File: src/rtl/subsystem_eq1_pipe_if.sv
// rtl/subsystem_eq1_pipe_if.sv - handshake and operand/result bundle for the equation-1 pipeline
interface subsystem_eq1_pipe_if #(
    parameter int N   = 20,
    parameter int IDW = 4
);
    logic             in_valid;
    logic             in_ready;
    logic [IDW-1:0]   in_id;
    logic [N-1:0]     I1;
    logic [N-1:0]     I2;
    logic [N-1:0]     I3;
    logic             out_valid;
    logic             out_ready;
    logic [IDW-1:0]   out_id;
    logic [N-1:0]     O_raw;
    logic [2*N-1:0]   O_full;
    logic             ovf;

    modport master (
        output in_valid, in_id, I1, I2, I3, out_ready,
        input  in_ready, out_valid, out_id, O_raw, O_full, ovf
    );

    modport slave (
        input  in_valid, in_id, I1, I2, I3, out_ready,
        output in_ready, out_valid, out_id, O_raw, O_full, ovf
    );
endinterface

File: src/rtl/subsystem_eq1_pipe.sv
// rtl/subsystem_eq1_pipe.sv - 3-stage global-stall pipeline for O = I3*I3*(1-I1) + I2*I1 in Q(N,FRAC)
module subsystem_eq1_pipe #(
    parameter int N    = 20,
    parameter int FRAC = 10,
    parameter int IDW  = 4,
    parameter int SAT  = 0
) (
    input  logic                  clk,
    input  logic                  rst,
    subsystem_eq1_pipe_if.slave   bus
);
    localparam int W = 2 * N;
    localparam logic signed [N-1:0] ONE = N'(1) <<< FRAC;

    function automatic logic signed [W-1:0] fxp_mul(input logic signed [N-1:0] a,
                                                     input logic signed [N-1:0] b);
        return W'(a) * W'(b);
    endfunction

    function automatic logic signed [N-1:0] fxp_sub(input logic signed [N-1:0] a,
                                                    input logic signed [N-1:0] b);
        return a - b;
    endfunction

    function automatic logic signed [W:0] fxp_add(input logic signed [W-1:0] a,
                                                  input logic signed [W-1:0] b);
        return (W+1)'(a) + (W+1)'(b);
    endfunction

    logic signed [N-1:0] i1, i2, i3;
    logic                en;

    logic                s1_valid;
    logic [IDW-1:0]      s1_id;
    logic signed [N-1:0] s1_t0, s1_t1;
    logic signed [W-1:0] s1_pb;

    logic                s2_valid;
    logic [IDW-1:0]      s2_id;
    logic signed [W-1:0] s2_pa, s2_pb;

    logic                s3_valid;
    logic [IDW-1:0]      s3_id;
    logic [N-1:0]        s3_raw;
    logic [W-1:0]        s3_full;
    logic                s3_ovf;

    logic signed [W-1:0] sq;
    logic signed [N-1:0] t0_n, t1_n;
    logic signed [W-1:0] pb_n, pa_n;
    logic signed [W:0]   sum_n, sh_n;
    logic                ovf_n;
    logic [N-1:0]        raw_n;

    assign i1 = $signed(bus.I1);
    assign i2 = $signed(bus.I2);
    assign i3 = $signed(bus.I3);

    // Every stage advances together; a held result freezes the whole pipe.
    assign en           = ~s3_valid | bus.out_ready;
    assign bus.in_ready = en;

    always_comb begin
        sq    = fxp_mul(i3, i3);
        t0_n  = N'(sq >>> FRAC);
        t1_n  = fxp_sub(ONE, i1);
        pb_n  = fxp_mul(i2, i1);
        pa_n  = fxp_mul(s1_t0, s1_t1);
        sum_n = fxp_add(s2_pa, s2_pb);
        sh_n  = sum_n >>> FRAC;
    end

    // The shifted sum fits in N bits only when bits W..N-1 are all sign copies.
    always_comb begin
        ovf_n = (sh_n[W:N-1] != '0) && (sh_n[W:N-1] != '1);
        raw_n = sh_n[N-1:0];
        if ((SAT != 0) && ovf_n) begin
            raw_n = sh_n[W] ? {1'b1, {(N-1){1'b0}}} : {1'b0, {(N-1){1'b1}}};
        end
    end

    always_ff @(posedge clk or posedge rst) begin
        if (rst) begin
            s1_valid <= 1'b0;
            s1_id    <= '0;
            s1_t0    <= '0;
            s1_t1    <= '0;
            s1_pb    <= '0;
            s2_valid <= 1'b0;
            s2_id    <= '0;
            s2_pa    <= '0;
            s2_pb    <= '0;
            s3_valid <= 1'b0;
            s3_id    <= '0;
            s3_raw   <= '0;
            s3_full  <= '0;
            s3_ovf   <= 1'b0;
        end else if (en) begin
            s1_valid <= bus.in_valid;
            s1_id    <= bus.in_id;
            s1_t0    <= t0_n;
            s1_t1    <= t1_n;
            s1_pb    <= pb_n;
            s2_valid <= s1_valid;
            s2_id    <= s1_id;
            s2_pa    <= pa_n;
            s2_pb    <= s1_pb;
            s3_valid <= s2_valid;
            s3_id    <= s2_id;
            s3_raw   <= raw_n;
            s3_full  <= sum_n[W-1:0];
            s3_ovf   <= ovf_n;
        end
    end

    assign bus.out_valid = s3_valid;
    assign bus.out_id    = s3_id;
    assign bus.O_raw     = s3_raw;
    assign bus.O_full    = s3_full;
    assign bus.ovf       = s3_ovf;
endmodule

File: src/flat_wrapper.sv
// flat-port wrapper written by rule: the top's interface ports become plain ports
module subsystem_eq1_pipe_flat 
#(
    parameter int N    = 20,
    parameter int FRAC = 10,
    parameter int IDW  = 4,
    parameter int SAT  = 0
)
  (clk, rst, bus_in_valid, bus_in_id, bus_I1, bus_I2, bus_I3, bus_out_ready, bus_in_ready, bus_out_valid, bus_out_id, bus_O_raw, bus_O_full, bus_ovf);
  subsystem_eq1_pipe_if #(.N(N), .IDW(IDW)) bus_i ();
  input  logic clk;
  input  logic rst;
  input wire logic [$bits(bus_i.in_valid)-1:0] bus_in_valid;
  input wire logic [$bits(bus_i.in_id)-1:0] bus_in_id;
  input wire logic [$bits(bus_i.I1)-1:0] bus_I1;
  input wire logic [$bits(bus_i.I2)-1:0] bus_I2;
  input wire logic [$bits(bus_i.I3)-1:0] bus_I3;
  input wire logic [$bits(bus_i.out_ready)-1:0] bus_out_ready;
  output wire logic [$bits(bus_i.in_ready)-1:0] bus_in_ready;
  output wire logic [$bits(bus_i.out_valid)-1:0] bus_out_valid;
  output wire logic [$bits(bus_i.out_id)-1:0] bus_out_id;
  output wire logic [$bits(bus_i.O_raw)-1:0] bus_O_raw;
  output wire logic [$bits(bus_i.O_full)-1:0] bus_O_full;
  output wire logic [$bits(bus_i.ovf)-1:0] bus_ovf;
  assign bus_i.in_valid = bus_in_valid;
  assign bus_i.in_id = bus_in_id;
  assign bus_i.I1 = bus_I1;
  assign bus_i.I2 = bus_I2;
  assign bus_i.I3 = bus_I3;
  assign bus_i.out_ready = bus_out_ready;
  assign bus_in_ready = bus_i.in_ready;
  assign bus_out_valid = bus_i.out_valid;
  assign bus_out_id = bus_i.out_id;
  assign bus_O_raw = bus_i.O_raw;
  assign bus_O_full = bus_i.O_full;
  assign bus_ovf = bus_i.ovf;
  subsystem_eq1_pipe #(.N(N), .FRAC(FRAC), .IDW(IDW), .SAT(SAT)) u_core (.clk(clk), .rst(rst), .bus(bus_i));
endmodule
File: config.mk
export PLATFORM = ihp-sg13g2
export DESIGN_NAME = subsystem_eq1_pipe_flat
export DESIGN_NICKNAME = d
export VERILOG_FILES = /design/src/rtl/subsystem_eq1_pipe_if.sv /design/src/rtl/subsystem_eq1_pipe.sv /design/src/flat_wrapper.sv
export SDC_FILE = /design/constraint.sdc
export NUM_CORES = 2
export LEC_CHECK = 0
export BUFFER_PORTS_ARGS = -buffer_cell sg13g2_buf_2
export CAP_MARGIN = 20
export CORE_MARGIN = 18
export CORE_UTILIZATION = 60
export CTS_CLUSTER_DIAMETER = 30
export DETAILED_ROUTE_END_ITERATION = 10
export PLACE_DENSITY = 0.86
export SLEW_MARGIN = 15
export SYNTH_ARGS = -nofsm -noshare
export SYNTH_HDL_FRONTEND = slang
export SYNTH_SLANG_ARGS = --single-unit
File: constraint.sdc
create_clock -name clk -period 6.5 [get_ports clk]
set_input_delay 0.325 -clock clk [delete_from_list [all_inputs] [get_ports clk]]
set_output_delay 0.325 -clock clk [all_outputs]
set_load 0.01 [all_outputs]
==> reports/qor.csv <==
stage;metric;value;unit
synthesis;main area contributors after synthesis;xnor2_1, nand2_1, dfrbpq_1, o21ai_1, xor2_1;
synthesis;sequential-to-total area share from yosys stat;8.78;%
die;Row Count;118;
cts;Clock Path Buffers;3;
cells_and_area;final core utilization;59.0;%
cells_and_area;share of layout cells above drive strength 1;2.60;%
routing;Metal2 Wirelength;122;mm
placement;PortBufs;134;
die;I/O pins;135;
sta;RSZ-0062 raised after global routing;false;
grt;Tot GR Track Use;13.7;%
routing;Routed WL;260;mm
synthesis;register bit count reported by yosys;216;
cells_and_area;FILL cells;11200;
critical_path;worst path arrival time;6.21;ns
cells_and_area;post-route insts no fill;10600;
die;width of the die;484;µm
critical_path;RR Startpoint;u_core.s1_t0[9];
sta;Final Hold Fails;0;
sta;max-fanout violation count;0;
sta;setup TNS;0;ns
placement;Cells after DPL;10500;
critical_path;flop2flop setup slack;0.55;ns
synthesis;synth cell count leaders;xnor2_1, nand2_1, o21ai_1;
synthesis;synth warn;1;
cts;CTS tree;built;
critical_path;Worst setup SP type;primary input;
die;die area;235000;µm²
die;Initial Util;60.4;%
synthesis;count leader, synth;xnor2_1;
cells_and_area;Final #Nets;10600;
routing;DRC errors left;0;
cells_and_area;area delta synth->final;-2.19;%
critical_path;Worst Reg2Reg Path Length in Cells;36;
grt;GRT overflow;0;
cts;Reg clk slew, reported paths;0.02;ns
critical_path;Worst path top cell family by delay;compound AO/OA/AOI/OAI gates;
synthesis;Top FF cell, synth;dfrbpq_1;
placement;dpl hpwl;218;mm
grt;pin count of the biggest net entering global routing;9;
critical_path;critical path class;in2reg;
sta;period utilisation layout;92.9;%
routing;Metal3 Wirelength;116;mm
critical_path;Crit path largest cell delay;0.41;ns
cts;# Post-CTS Setup Buffers;0;
synthesis;syn_nets;11100;
cells_and_area;Multi-input gate area;95800;µm²
critical_path;Required @ worst endpoint;6.67;ns
cts;root buffer selected by CTS;buf_16;
placement;global placement routability congestion;0.530;
cts;Post-CTS Hold Buffers;0;
critical_path;Crit path depth;36;
critical_path;Crit path top cell by count;o21ai_1;
sta;Tmin final;6.04;ns
die;Core Box Area;200000;µm²
job;MaxCap Viol Count;0;
grt;vias in the first global route;64900;
sta;Least-Margin Pin Slew;0.551;ns
synthesis;distinct cell type count after synthesis;40;
sta;Fin Clk Skew;0.0251;ns
grt;initial antenna violation count;0;
cells_and_area;diodes inserted;0;
cts;Resized cells post-CTS;0;
critical_path;slowest CP cell;a221oi_1;
worst_hold_path;Hold Path Class;in2reg;
grt;global-route wire length before repair;410;mm
sta;Setup Viol. Count Final;0;
critical_path;Worst setup EP type;flop;
cts;CTS sink cnt;216;
die;Die Ht;484;µm
routing;Metal4 wire len;20.9;mm
worst_hold_path;hold path depth;2;
routing;drt wl/cell;24.6;µm
die;Tap Count;0;
worst_hold_path;Worst Hold Path EP;u_core.s1_id[2];
critical_path;r2r endpoint;u_core.s2_pa[39];
cts;H-tree depth;3;
synthesis;Syn Area/Cell;10.9;µm²
worst_hold_path;hold path start;bus_in_id[2];
cells_and_area;FF+latch area;10600;µm²
synthesis;share of the synthesized area in the top cell type;21.6;%
synthesis;post-synth top area cell;xnor2_1;
critical_path;WP buf/inv;3;
sta;normalized max-slew margin;78.0;%
routing;DR vias;70200;
sta;fin. max-slew vios;0;
status;run status;complete, no violations;
routing;DRT antenna net count;0;
cts;worst skew pair latency;0.30;ns
routing;drt via density;6.64;
sta;worst hold margin;0.229;ns
synthesis;Mapped Cells;11100;
sta;fmax;166;MHz
routing;drt initial violations;5389;
routing;DR pass1 iterations;5;
cts;CTS Buf Count;59;
synthesis;cell area after synthesis;121000;µm²
critical_path;crit path max fanout;8;
kinds of logic (layout without fill, tap and decap cells):
kind of cell | after synthesis | after routing | synth area share [%]
compound gates | 2383 | 2383 | 19.6
simple gates | 4250 | 4250 | 28.9
xor+xnor | 2396 | 2396 | 28.8
buf+inv | 1665 | 1188 | 11.8
mux | 142 | 142 | 2.14
flops | 216 | 216 | 8.78
how the worst max path moves through the flow:
stage                                   to        from  slack [ns]
after floorplan           u_core.s1_pb[39]  bus_I1[10]        1.34
after global routing      u_core.s1_pb[39]   bus_I2[7]        0.02
after CTS                 u_core.s1_pb[39]  bus_I1[11]        0.58
after detailed placement  u_core.s1_pb[39]  bus_I1[11]        0.25
after global placement    u_core.s1_pb[39]  bus_I1[11]        0.48
final                     u_core.s1_pb[39]   bus_I1[2]        0.46
flip-flops by register name, summed over array words and instances, names as in the netlist:
| signal | cells |
|---|---|
| u_core.bus.O_full | 40 |
| u_core.bus.out_id | 4 |
| u_core.bus.out_valid | 1 |
| u_core.bus.ovf | 1 |
| u_core.s1_id | 4 |
| u_core.s1_pb | 40 |
| u_core.s1_t0 | 20 |
| u_core.s1_t1 | 20 |
| u_core.s1_valid | 1 |
| u_core.s2_id | 4 |
| u_core.s2_pa | 40 |
| u_core.s2_pb | 40 |
| u_core.s2_valid | 1 |
through the flow:
| stage | cell area [µm²] | setup WS, ns |
|---|---|---|
| CTS | 118000 | 0.582 |
| global placement | 114000 | 0.476 |
| finish | 118000 | 0.462 |
| detailed placement | 114000 | 0.250 |
| global route | 118000 | 0.0202 |
| floorplan | 121000 | 1.34 |
placed cells by master, fill, tap and decap left out, drive strengths merged:
master	n
or3	43
nand3	209
xnor2	1791
a21oi	718
xor2	605
and2	287
dfrbpq	216
buf	912
nand2	1748
a22oi	234
nor2	887
nand3b	37
nand2b	244
or4	9
and3	46
mux2	142
or2	243
nand4	174
a221oi	119
a21o	249
o21ai	1063
nor2b	137
and4	24
nor4	23
nor3	139
inv	276
metal layers:
layer / global-route usage, % / share of wire (%) / vias to the layer above
Metal2: 32.6 / 47 / 31700
Metal3: 22.3 / 45 / 3618
Metal4: 0.939 / 8.0 / 71
Metal5: 0.0903 / 0.35 / -
Metal1: - / - / 34900
cell type report:
type / instances / area share (%)
multi-input cells: 9171 / 81.3
flip-flops and latches: 216 / 8.97
repair buffers: 826 / 5.33
clock buffers: 86 / 3.14
inverters: 255 / 1.18
clock inverters: 21 / 0.128
Power is not shown: default switching activity piles up to over one toggle a cycle in this logic, so the estimate is an artifact.
